## src/rtl/tl_sensor_cond.sv

```systemverilog
// Traffic-light sensor front end: per-road synchronizer, debounce qualifier,
// gap-hold extender and saturating arrival counter.

module tl_sensor_chan #(
    parameter int DEB_CYCLES  = 4,
    parameter int HOLD_CYCLES = 8,
    parameter int CNT_W       = 8
) (
    input  logic             clk,
    input  logic             reset_n,
    input  logic             tick,
    input  logic             raw,
    input  logic             cnt_clr,
    output logic             t,
    output logic [CNT_W-1:0] cnt
);
    typedef enum logic [1:0] {
        ST_ABSENT  = 2'd0,
        ST_QUAL    = 2'd1,
        ST_PRESENT = 2'd2,
        ST_HOLD    = 2'd3
    } state_e;

    localparam logic [7:0]       DEB_LAST  = 8'(DEB_CYCLES - 1);
    localparam logic [7:0]       HOLD_LAST = 8'(HOLD_CYCLES - 1);
    localparam logic [CNT_W-1:0] CNT_MAX   = '1;
    localparam logic [CNT_W-1:0] CNT_ONE   = {{(CNT_W-1){1'b0}}, 1'b1};

    state_e           state_q, state_d;
    logic [7:0]       rc_q, rc_d;
    logic             meta_q, meta_d;
    logic             sync_q, sync_d;
    logic             t_q, t_d;
    logic [CNT_W-1:0] cnt_q, cnt_d;
    logic             arrive;

    // The synchronizer free-runs; only the FSM is gated by tick.
    always_comb begin
        meta_d = raw;
        sync_d = meta_q;
    end

    always_comb begin
        state_d = state_q;
        rc_d    = rc_q;
        arrive  = 1'b0;
        if (tick) begin
            case (state_q)
                ST_ABSENT: begin
                    if (sync_q) begin
                        state_d = ST_QUAL;
                        rc_d    = 8'd1;
                    end
                end
                ST_QUAL: begin
                    if (!sync_q) begin
                        state_d = ST_ABSENT;
                        rc_d    = 8'd0;
                    end else if (rc_q == DEB_LAST) begin
                        state_d = ST_PRESENT;
                        rc_d    = 8'd0;
                        arrive  = 1'b1;
                    end else begin
                        rc_d = rc_q + 8'd1;
                    end
                end
                ST_PRESENT: begin
                    // A one-sample hold window means the first low sample ends presence.
                    if (!sync_q) begin
                        if (HOLD_CYCLES == 1) begin
                            state_d = ST_ABSENT;
                            rc_d    = 8'd0;
                        end else begin
                            state_d = ST_HOLD;
                            rc_d    = 8'd1;
                        end
                    end
                end
                ST_HOLD: begin
                    if (sync_q) begin
                        state_d = ST_PRESENT;
                        rc_d    = 8'd0;
                    end else if (rc_q == HOLD_LAST) begin
                        state_d = ST_ABSENT;
                        rc_d    = 8'd0;
                    end else begin
                        rc_d = rc_q + 8'd1;
                    end
                end
                default: begin
                    state_d = ST_ABSENT;
                    rc_d    = 8'd0;
                end
            endcase
        end
    end

    // Clear wins over a same-cycle arrival; the count never wraps.
    always_comb begin
        t_d   = (state_d == ST_PRESENT) || (state_d == ST_HOLD);
        cnt_d = cnt_q;
        if (cnt_clr) begin
            cnt_d = '0;
        end else if (arrive && (cnt_q != CNT_MAX)) begin
            cnt_d = cnt_q + CNT_ONE;
        end
    end

    always_ff @(posedge clk or negedge reset_n) begin
        if (!reset_n) begin
            meta_q  <= 1'b0;
            sync_q  <= 1'b0;
            state_q <= ST_ABSENT;
            rc_q    <= 8'd0;
            t_q     <= 1'b0;
            cnt_q   <= '0;
        end else begin
            meta_q  <= meta_d;
            sync_q  <= sync_d;
            state_q <= state_d;
            rc_q    <= rc_d;
            t_q     <= t_d;
            cnt_q   <= cnt_d;
        end
    end

    assign t   = t_q;
    assign cnt = cnt_q;
endmodule

module tl_sensor_cond #(
    parameter int DEB_CYCLES  = 4,
    parameter int HOLD_CYCLES = 8,
    parameter int CNT_W       = 8
) (
    input  logic             clk,
    input  logic             reset_n,
    input  logic             tick,
    input  logic             sa_raw,
    input  logic             sb_raw,
    input  logic             cnt_clr,
    output logic             Ta,
    output logic             Tb,
    output logic [CNT_W-1:0] cnt_a,
    output logic [CNT_W-1:0] cnt_b
);
    tl_sensor_chan #(
        .DEB_CYCLES (DEB_CYCLES),
        .HOLD_CYCLES(HOLD_CYCLES),
        .CNT_W      (CNT_W)
    ) u_chan_a (
        .clk    (clk),
        .reset_n(reset_n),
        .tick   (tick),
        .raw    (sa_raw),
        .cnt_clr(cnt_clr),
        .t      (Ta),
        .cnt    (cnt_a)
    );

    tl_sensor_chan #(
        .DEB_CYCLES (DEB_CYCLES),
        .HOLD_CYCLES(HOLD_CYCLES),
        .CNT_W      (CNT_W)
    ) u_chan_b (
        .clk    (clk),
        .reset_n(reset_n),
        .tick   (tick),
        .raw    (sb_raw),
        .cnt_clr(cnt_clr),
        .t      (Tb),
        .cnt    (cnt_b)
    );
endmodule

```

## config.mk

```make
export PLATFORM = ihp-sg13g2
export DESIGN_NAME = tl_sensor_cond
export DESIGN_NICKNAME = d
export VERILOG_FILES = /design/src/rtl/tl_sensor_cond.sv
export SDC_FILE = /design/constraint.sdc
export NUM_CORES = 1
export LEC_CHECK = 0
export ABC_AREA = 1
export ABC_CLOCK_PERIOD_IN_PS = 3050
export BUFFER_PORTS_ARGS = -buffer_cell sg13g2_buf_1
export CORE_UTILIZATION = 60
export CTS_CLUSTER_SIZE = 7
export DETAILED_ROUTE_END_ITERATION = 6
export GPL_TIMING_DRIVEN = 0
export PLACE_DENSITY_LB_ADDON = 0.25
export SLEW_MARGIN = 20
export SYNTH_ARGS = -nofsm -noshare
export SYNTH_HDL_FRONTEND = slang
export SYNTH_SLANG_ARGS = --single-unit
```

## constraint.sdc

```tcl
create_clock -name clk -period 3.05 [get_ports clk]
set_input_delay 0.61 -clock clk [delete_from_list [all_inputs] [get_ports clk]]
set_output_delay 0.61 -clock clk [all_outputs]
set_load 0.01 [all_outputs]
```

[Word-level counts from Yosys, hierarchy flattened]
Index checks and enable logic that the tools add are counted.
Operators by class
  add/sub/neg operators: 4
  equal/unequal tests: 20
  muxes and demuxes: 42
  reductions and logical operators: 10
Operators by type and width (number)
  $mux 8: 16
  $pmux 8 s4: 2
  $add 8x1->8 const B: 4
  $mux 2: 14
  $eq 2x2->1 const B: 8
  $eq 8x2->1 const B: 2
  $eq 8x3->1 const B: 2
  $ne 8x8->1 const B: 2
  $pmux 2 s4: 2
  $mux 1: 8
  $reduce_and 3->1: 2
  $eq 2x1->1 const B: 2
  $logic_not 2->1: 2
  $ne 2x1->1 const B: 2
  $ne 2x2->1 const B: 2
  $reduce_bool 2->1: 2
  $logic_and 1x1->1: 2
  $logic_or 1x1->1: 2
Storage, ports and cells
  register bits after elaboration: 42
  input port bits: 6
  output and inout bits: 18
  logic and storage cells: 88

[Logic depth before layout (Yosys ltp)]
Gate-level depths: netlist of run 1.
  depth after elaboration: 8
  mapped depth: 10
  depth with buffers taken out: 10

[Cells and area by module]
A second synthesis of run 1 with hierarchy kept.
Unflattened totals
  cells, all modules: 282
  area, all modules: 3908.1 um^2
By module, submodules not included
  tl_sensor_chan: instances 2, cells each 141, area each 1954.0 um^2, seq. area each 979.8 um^2

[Worst setup path before layout of run 1]
OpenSTA, ideal clock, no wires.
  path kind: input port to flip-flop
  start: input tick
  end: register u_chan_b.cnt_q[1], in the netlist u_chan_b.cnt[1]
  arrival time: 1.254 ns
  required time: 2.932 ns
  setup slack: 1.678 ns
  cell stages on the path: 8
  cell sequence: nand2_1 inv_1 nand3_1 nor2_1 nand2_2 nand2_2 nand2_1 nand2_1
Between the ends
  longest elaborated chain between the ends: 3
RTL lines
  from (decl): line 138  | input logic tick,
  $mux 1: line 47  | if (tick) begin
  $logic_and 1x1->1: line 104  | end else if (arrive && (cnt_q != CNT_MAX)) begin
  $reduce_bool 2->1 (no line)
  to (signal assigned): line 123  | cnt_q <= cnt_d;
  to (decl): line 34  | logic [CNT_W-1:0] cnt_q, cnt_d;
No other way between the ends.
A chain may end at the register's enable or synchronous reset.

[Final worst setup path of run 1]
  start: input tick
  end: register u_chan_b.cnt_q[4], in the netlist u_chan_b.cnt[4]
The elaborated chain is that of the path after synthesis.

==> impl_metrics.yaml, run 1 <==
synthesis:
  seq_area_frac_synth_pct: 50.9
  synth_top_area_cell: "dfrbpq_1"
  synthesis.area_um2: 3850
  netlist_top_cells_area: "dfrbpq_1 51%, nand2_1 11%, nor2_1 7.7%"
  ys_ff_latch: 40
  yosys_warnings: 1
  syn_inst: 274
  syn_avg_cell_area_um2: 14.1
  syn-num-nets: 280
  synth.distinct_cells: 22
  synth_top_area_share_pct: 50.9
setup_path:
  crit_path_start_kind: "input pin"
  cp.arrival_ns: 1.65
  crit_path_end_kind: "flip-flop"
  max_stage_delay_ns: 0.19
  path_class: "in -> reg"
  cp_slowest_cell: "nor2_1"
  cp_max_fo: 8
  critPathRequiredTime_ns: 3.15
  path_cells: "buf_1, nand2_1, inv_1, nand3_1, nor2_1, nand2_2, nand2_2, nand2_1, nand2_1"
  crit_top_cell: "nand2_1"
global_routing:
  antenna_found_initial: 0
  grt_pass1_wl_um: 10100
  overflow: 0
  grt_max_degree: 9
  track_usage_pct: 6.91
  grt_pass1_vias: 1824
min_path:
  hold_path.class: "reg -> reg"
sta:
  finalCritPeriodShare_pct: 50.6
  clock_skew_ns: 0.00431
  slew_viol_final: 0
  finalSetupTns_ns: 0
  drv_fanout: 0
  final-setup-viol-count: 0
  fin_crit_ns: 1.54
  relSlewSlack_pct: 89.9
  rsz0062_at_grt: "false"
  worst_pin_slew_ns: 0.252
  hold_violations: 0
  timing.fmax_mhz: 648
cts:
  cts.path.max_buffers: 2
  post-cts-setup-buffer-count: 0
  clk_pin_slew_ns: 0.04
  cts_tree: "built"
  cts.sinks: 40
  clock_latency_ns: 0.22
  ctsResizeCount: 0
  numCtsBuffers: 9
  root_buffer: "buf_4"
  holdBufCountCts: 0
  h-tree-depth: 3
layout:
  drive_gt1_share_pct: 5.71
  area_growth_pct: 9.42
  fin_nets: 323
  antennaDiodeCount: 0
  fillers: 307
  multi_input_area_um2: 1690
  most-common-layout-cells: "57 x nand2_1, 41 x nor2_1, 40 x dfrbpq_1"
  final_common_cell: "nand2_1"
  register_area_um2: 1960
  post-route-util_pct: 70.0
pwr:
  p_switching_uw: 253
  p_leak_nw: 127
  power_density_nw_per_um2: 288
  internal_power_uw: 960
  power_frac_clock_pct: 18.0
  seq_power_share_pct: 67.4
  combPwrFrac_pct: 14.5
  vdd_drop_max_mv: 9.03
  swShare_pct: 20.8
die:
  die_area_um2: 13300
  start_util_pct: 63.9
  core_um2: 6020
  taps: 0
  fp.dieH_um: 115
  boundaryPins: 24
  std_cell_rows: 20
  die_x_um: 115
detailed_routing:
  wirelength_um: 6000
  vias: 1847
  via_per_inst: 5.86
  antenna_left: 0
  dr.first_iter.drc_count: 69
  first_pass_iters: 5
  wl_per_cell_um: 19.0
  route.detailed.drc: 0
place:
  portBuffers: 23
  dp_hpwl_um: 4570
  place_congestion: 0.487
outcome:
  status: "finished, final reports clean"
run:
  cap_violations: 0
flip-flops by register name, summed over array words and instances, names as in the netlist:
| register | cells |
|---|---|
| u_chan_a.cnt | 8 |
| u_chan_b.state_q | 2 |
| u_chan_b.cnt | 8 |
| u_chan_a.rc_q | 8 |
| u_chan_b.meta_q | 1 |
| u_chan_a.sync_q | 1 |
| u_chan_a.state_q | 2 |
| u_chan_a.meta_q | 1 |
| u_chan_b.sync_q | 1 |
| u_chan_b.rc_q | 8 |
path summary, 6_finish.rpt:
| kind | start | endpoint | slack, ns | cells after the start |
|---|---|---|---|---|
| worst max-delay path | tick | u_chan_b.cnt[4] | 1.51 | 9 |
| worst min-delay path | u_chan_a.meta_q | u_chan_a.sync_q | 0.20 | 0 |
| worst max register to register | u_chan_b.rc_q[5] | u_chan_b.cnt[4] | 1.79 | 9 |
| worst min register to register | u_chan_a.meta_q | u_chan_a.sync_q | 0.20 | 0 |
| max in group asynchronous | reset_n | u_chan_b.state_q[0] | 1.75 | 4 |
| min in group asynchronous | reset_n | u_chan_b.rc_q[0] | 0.74 | 2 |
Yosys cell counts:
cell      number
or2_1          1
inv_2          2
nor2_1        41
nand2_1       57
inv_1         31
nand3b_1       1
mux2_1         1
o21ai_1        9
nor3_1        24
nor3_2         2
xnor2_1        1
nor2b_2        1
a22oi_1        2
a21oi_1       15
nor2b_1        5
dfrbpq_1      40
a21o_1         3
nand2_2        4
nand4_1        5
nand3_1       25
and2_1         2
buf_1          2
worst max-delay path: cells and delay by family:
kind	cells	cell delay (ns)
simple gates	7	0.82
buf+inv	2	0.22
power by group through the flow:
stage,Combinational (mW),Clock (mW),Sequential [mW]
2_1_floorplan,0.128,0,0.822
3_3_place_gp,0.172,0,0.826
3_5_place_dp,0.176,0,0.827
4_1_cts,0.177,0.225,0.818
5_1_grt,0.201,0.246,0.825
6_report,0.176,0.219,0.818
cells by family (layout without fill, tap and decap cells):
kind of cell           Yosys count  count (layout)  share of synthesized area [%]
multiplexers                     1               1                          0.471
AND/OR/NAND/NOR                168             168                           35.9
buffers and inverters           35              76                           5.13
flip-flops                      40              40                           50.9
AO/OA/AOI/OAI                   29              29                           7.20
XOR/XNOR                         1               1                          0.377
layout make-up:
class	count	share of cell area, %
Timing Repair Buffer	32	5.51
Clock buffer	9	3.10
Inverter	33	4.35
Multi-Input combinational cell	199	40.2
Buffer	2	0.344
Sequential cell	40	46.5
metrics by stage:
| stage | power [mW] | hold slack, ns | std cells | cell area (um^2) | worst slack, ns |
|---|---|---|---|---|---|
| after floorplan | 0.951 | 0.184 | 274 | 3850 | 1.68 |
| after global placement | 0.998 | 0.184 | 297 | 4020 | 1.25 |
| after detailed placement | 1.00 | 0.184 | 306 | 4080 | 1.29 |
| after CTS | 1.22 | 0.196 | 315 | 4210 | 1.52 |
| after global routing | 1.27 | 0.202 | 315 | 4210 | 1.40 |
| final | 1.21 | 0.198 | 315 | 4210 | 1.51 |
routing by layer:
metal   vias up  global-route usage (%)  wire length, um  part of all wire, %
Metal1     1009                       -                -                    -
Metal2      813                    17.1             3160                   53
Metal3       23                    11.2             2730                   45
Metal4        2                       0               90                  1.5
Metal5        -                       0               22                 0.37
Power figures use the tool's default switching activity.
==> inputs of run 2 (changes only) <==
Settings changed: ABC_AREA 1 to 0, ABC_CLOCK_PERIOD_IN_PS 3050 to 1400, CORE_UTILIZATION 60 to 53.
Clock period 3.05 ns to 1.4 ns, I/O delays scaled along.
==> impl_metrics.yaml, run 2 <==
min_path:
  whs_path_depth: 1
  hold_path.class: "in -> reg"
  min_to: "u_chan_a.meta_q"
  min_from: "sa_raw"
layout:
  most-common-layout-cells: "40 x dfrbpq_1, 35 x buf_1, 25 x nor2_1"
  area_growth_pct: 8.45
  fin_area_um2: 4570
  antennaDiodeCount: 0
  fin_nets: 314
  multi_input_area_um2: 2040
  drive_gt1_share_pct: 5.88
  register_area_um2: 1960
  post-route-util_pct: 59.1
  fillers: 430
  final_common_cell: "dfrbpq_1"
sta:
  slew_viol_final: 0
  finalSetupTns_ns: 0
  drv_fanout: 0
  hold_violations: 0
  timing.fmax_mhz: 819
  final.setup.worst_slack_ns: 0.179
  fin_crit_ns: 1.22
  final-setup-viol-count: 0
  relSlewSlack_pct: 83.5
  worst_pin_slew_ns: 0.415
  clock_skew_ns: 0.00386
  rsz0062_at_grt: "false"
  finalCritPeriodShare_pct: 87.2
cts:
  cts.sinks: 40
  root_buffer: "buf_4"
  numCtsBuffers: 9
  ctsResizeCount: 0
  clk_pin_slew_ns: 0.04
  holdBufCountCts: 0
  post-cts-setup-buffer-count: 0
  cts.path.max_buffers: 2
  h-tree-depth: 3
  clock_latency_ns: 0.23
  cts_tree: "built"
place:
  dp_hpwl_um: 5400
  portBuffers: 21
  place_area_um2: 4430
  dp_slack_ns: 0.157
  place_congestion: 0.466
setup_path:
  cp_max_fo: 8
  cp_slowest_cell: "nor3_1"
  critical-path-top-delay-family: "simple AND/OR/NAND/NOR gates"
  crit_path_end_kind: "flip-flop"
  regToRegStartpoint: "u_chan_a.state_q[1]"
  cp.arrival_ns: 1.31
  crit_path_start_kind: "flip-flop"
  worst-path-buf-inv: 0
  max_stage_delay_ns: 0.37
  r2r-end: "u_chan_a.rc_q[1]"
  crit_start: "u_chan_a.state_q[1]"
  r2r_cells: 4
  r2r_setup_slack_ns: 0.18
  path_cells: "xor2_1, nor2_1, nor3_1, a21oi_1"
  critPathRequiredTime_ns: 1.49
  path_class: "reg -> reg"
synthesis:
  syn_avg_cell_area_um2: 15.8
  yosysMostFrequentCell: "dfrbpq_1"
  synth_top_area_share_pct: 46.6
  synth.distinct_cells: 32
  syn-num-nets: 272
  netlist_top_cells_area: "dfrbpq_1 47%, nor2_1 4.3%, o21ai_1 4.1%"
  ys_ff_latch: 40
  yosys_warnings: 1
  seq_area_frac_synth_pct: 46.6
  ys.flop_type: "dfrbpq_1"
  synth_top_area_cell: "dfrbpq_1"
  synthesis.area_um2: 4210
  syn_inst: 266
  synth_common_cells: "40 x dfrbpq_1, 25 x nor2_1, 19 x inv_1, 19 x o21ai_1"
global_routing:
  grt_pass1_vias: 2017
  track_usage_pct: 6.83
  grt_pass1_wl_um: 11900
  overflow: 0
  antenna_found_initial: 0
  grt_max_degree: 9
detailed_routing:
  dr.first_iter.drc_count: 142
  route.detailed.drc: 0
  metal3_length_um: 3130
  top_layer_used: "Metal4"
  wl_per_cell_um: 23.5
  wl_metal2_um: 4020
  wirelength_um: 7210
  vias: 2026
  first_pass_iters: 4
  dr_wl_metal4_um: 54
  antenna_left: 0
  via_per_inst: 6.62
die:
  start_util_pct: 54.5
  fp.dieH_um: 124
  die_area_um2: 15400
  die_x_um: 124
  taps: 0
  std_cell_rows: 23
  core_um2: 7720
  boundaryPins: 24
pwr:
  vdd_drop_max_mv: 3.01
  power_density_nw_per_um2: 507
  p_leak_nw: 212
outcome:
  status: "finished, final reports clean"
run:
  cap_violations: 0
## run 2: layer usage
metal / vias up / global-route usage (%)
Metal5: - / 0
Metal1: 1076 / -
Metal4: 0 / 0
Metal2: 935 / 18.3
Metal3: 15 / 10.1
## run 2: report_power, final
part / switching [mW] / internal, mW
Clock: 0.241 / 0.235
Sequential: 0.0454 / 1.60
Combinational: 0.117 / 0.0711
Total: 0.403 / 1.91
## run 2: area by class of cell
class                   count  share of cell area [%]
repair buffers             31                    4.93
inverters                  19                    2.27
multi-input cells         198                    44.6
plain buffers               9                    2.38
clock buffers               9                    2.86
flip-flops and latches     40                    42.9
## run 2: cell families after synthesis
| logic type | Yosys count | synth area share (%) |
|---|---|---|
| AND/OR/NAND/NOR | 137 | 31.4 |
| AO/OA/AOI/OAI | 47 | 11.4 |
| flip-flops | 40 | 46.6 |
| buffers and inverters | 28 | 5.04 |
| multiplexers | 9 | 3.88 |
| XOR/XNOR | 5 | 1.72 |
## run 2: how the worst max path moves through the flow
stage                        to  slack (ns)  cells past startpoint
6_report       u_chan_a.rc_q[1]        0.18                      4
2_1_floorplan   u_chan_b.cnt[1]        0.28                      5
4_1_cts        u_chan_a.rc_q[1]        0.17                      4
3_3_place_gp   u_chan_a.rc_q[4]       -0.08                      1
5_1_grt        u_chan_a.rc_q[1]        0.06                      4
3_5_place_dp    u_chan_b.cnt[1]        0.16                      5
## run 2: stage by stage
step           std cells  hold WS (ns)  power [mW]
6_report             306         0.125        2.31
5_1_grt              306        0.0919        2.41
4_1_cts              306         0.113        2.33
3_5_place_dp         297         0.187        1.85
3_3_place_gp         287         0.186        1.84
2_1_floorplan        266         0.184        1.79
==> inputs of run 3 (changes only) <==
Settings changed: ABC_CLOCK_PERIOD_IN_PS 1400 to 1190, CORE_UTILIZATION 53 to 59.
Clock period 1.4 ns to 1.19 ns, I/O delays scaled along.
==> impl_metrics.yaml, run 3 (synthesized netlist as in run 2, its figures left out) <==
outcome:
  status: "finished, final reports clean"
run:
  cap_violations: 0
setup_path:
  path_class: "reg -> reg"
  critical-path-top-delay-family: "simple AND/OR/NAND/NOR gates"
  cp.arrival_ns: 1.29
  r2r_setup_slack_ns: 0.01
  crit_path_end_kind: "flip-flop"
  cp_max_fo: 7
  critPathRequiredTime_ns: 1.30
  path_cells: "buf_8, nand2b_2, or4_1, nor4_2, mux2_1"
  crit_path_start_kind: "flip-flop"
  worst-path-buf-inv: 1
  max_stage_delay_ns: 0.30
  cp_slowest_cell: "or4_1"
layout:
  final_common_cell: "buf_1"
  multi_input_area_um2: 2100
  fin_nets: 318
  drive_gt1_share_pct: 11.6
  fin_area_um2: 4670
  most-common-layout-cells: "38 x buf_1, 33 x dfrbpq_1, 24 x nor2_1"
  area_growth_pct: 11.0
  antennaDiodeCount: 0
  register_area_um2: 1970
  fillers: 328
sta:
  hold_violations: 0
  rsz0062_at_grt: "true"
  timing.fmax_mhz: 851
  fin_crit_ns: 1.18
  drv_fanout: 0
  final-setup-viol-count: 0
  whs_ns: 0.0885
  final.setup.worst_slack_ns: 0.0144
  relSlewSlack_pct: 84.0
  clock_skew_ns: 0.00493
  worst_pin_slew_ns: 0.402
  finalCritPeriodShare_pct: 98.8
  slew_viol_final: 0
detailed_routing:
  antenna_left: 0
  dr_wl_metal4_um: 94
  dr.first_iter.drc_count: 121
  route.detailed.drc: 0
  metal3_length_um: 3080
  via_per_inst: 6.75
  wl_per_cell_um: 23.4
  vias: 2093
  wirelength_um: 7240
  first_pass_iters: 4
  wl_metal2_um: 4060
place:
  place_congestion: 0.468
  portBuffers: 21
  dp_slack_ns: -0.0213
  place_area_um2: 4430
  dp_hpwl_um: 5300
global_routing:
  grt_pass1_wl_um: 11900
  antenna_found_initial: 0
  grt_pass1_vias: 2029
  track_usage_pct: 7.42
  overflow: 0
  grt_max_degree: 9
die:
  start_util_pct: 63.1
  std_cell_rows: 21
  die_area_um2: 14300
  die_x_um: 119
  fp.dieH_um: 119
  taps: 0
  core_um2: 6670
  boundaryPins: 24
pwr:
  vdd_drop_max_mv: 4.01
  power_density_nw_per_um2: 586
  p_leak_nw: 145
  finalPower_mw: 2.74
cts:
  numCtsBuffers: 9
  cts_tree: "built"
  clk_pin_slew_ns: 0.04
  cts.path.max_buffers: 2
  h-tree-depth: 3
  clock_latency_ns: 0.23
  cts.sinks: 40
  root_buffer: "buf_4"
min_path:
  hold_path.class: "in -> reg"
-- run 3: cell types whose count changed in the layout (fill, tap and decap cells not counted), moves of 2 or more --
cell	previous run	this run
dfrbpq_2	0	7
dfrbpq_1	40	33
nor4_1	12	10
nor3_1	12	9
nor3_2	0	3
buf_1	35	38
nor4_2	1	3
nand2_1	16	14
nand2_2	2	4
-- run 3: final cells by class --
type / instances / area share [%]
inverter: 19 / 2.21
clock buffer: 9 / 2.80
sequential: 40 / 42.2
timing repair buffer: 35 / 5.47
buffer: 9 / 2.45
multi-input combinational: 198 / 44.9
-- run 3: path summary, 6_finish.rpt --
path,start,cells past startpoint,to
min,sb_raw,1,u_chan_b.meta_q
min reg2reg,u_chan_b.meta_q,0,u_chan_b.sync_q
max in group asynchronous,reset_n,3,u_chan_a.rc_q[2]
min in group asynchronous,reset_n,2,u_chan_b.rc_q[4]
max,u_chan_b.state_q[1],5,u_chan_b.cnt[2]
max reg2reg,u_chan_b.state_q[1],5,u_chan_b.cnt[2]
-- run 3: routing by layer --
layer | vias to the layer above | share of wire (%) | GRT usage [%]
Metal1 | 1083 | - | -
Metal2 | 981 | 56 | 19.6
Metal3 | 29 | 43 | 11.1
Metal4 | 0 | 1.3 | 0
Metal5 | - | 0 | 0
-- run 3: what timing repair did --
action                     CTS  global route
setup buffers                0             4
gates resized for setup      1            18
setup endpoints to repair    1            18
pin swaps                    0             5
hold buffers                 0             0
-- run 3: where the power goes --
| group | internal [mW] | total (mW) | switching, mW |
|---|---|---|---|
| Combinational | 0.0943 | 0.234 | 0.140 |
| Clock | 0.276 | 0.554 | 0.278 |
| Sequential | 1.90 | 1.95 | 0.0543 |
-- run 3: stage by stage --
stage,util (%),setup TNS [ns],instances
after CTS,68.6,-0.00511,306
after global placement,65.4,-8.60,287
final,70.1,0,310
after detailed placement,66.5,-0.0334,297
after floorplan,-,0,266
after global routing,70.1,-0.197,310
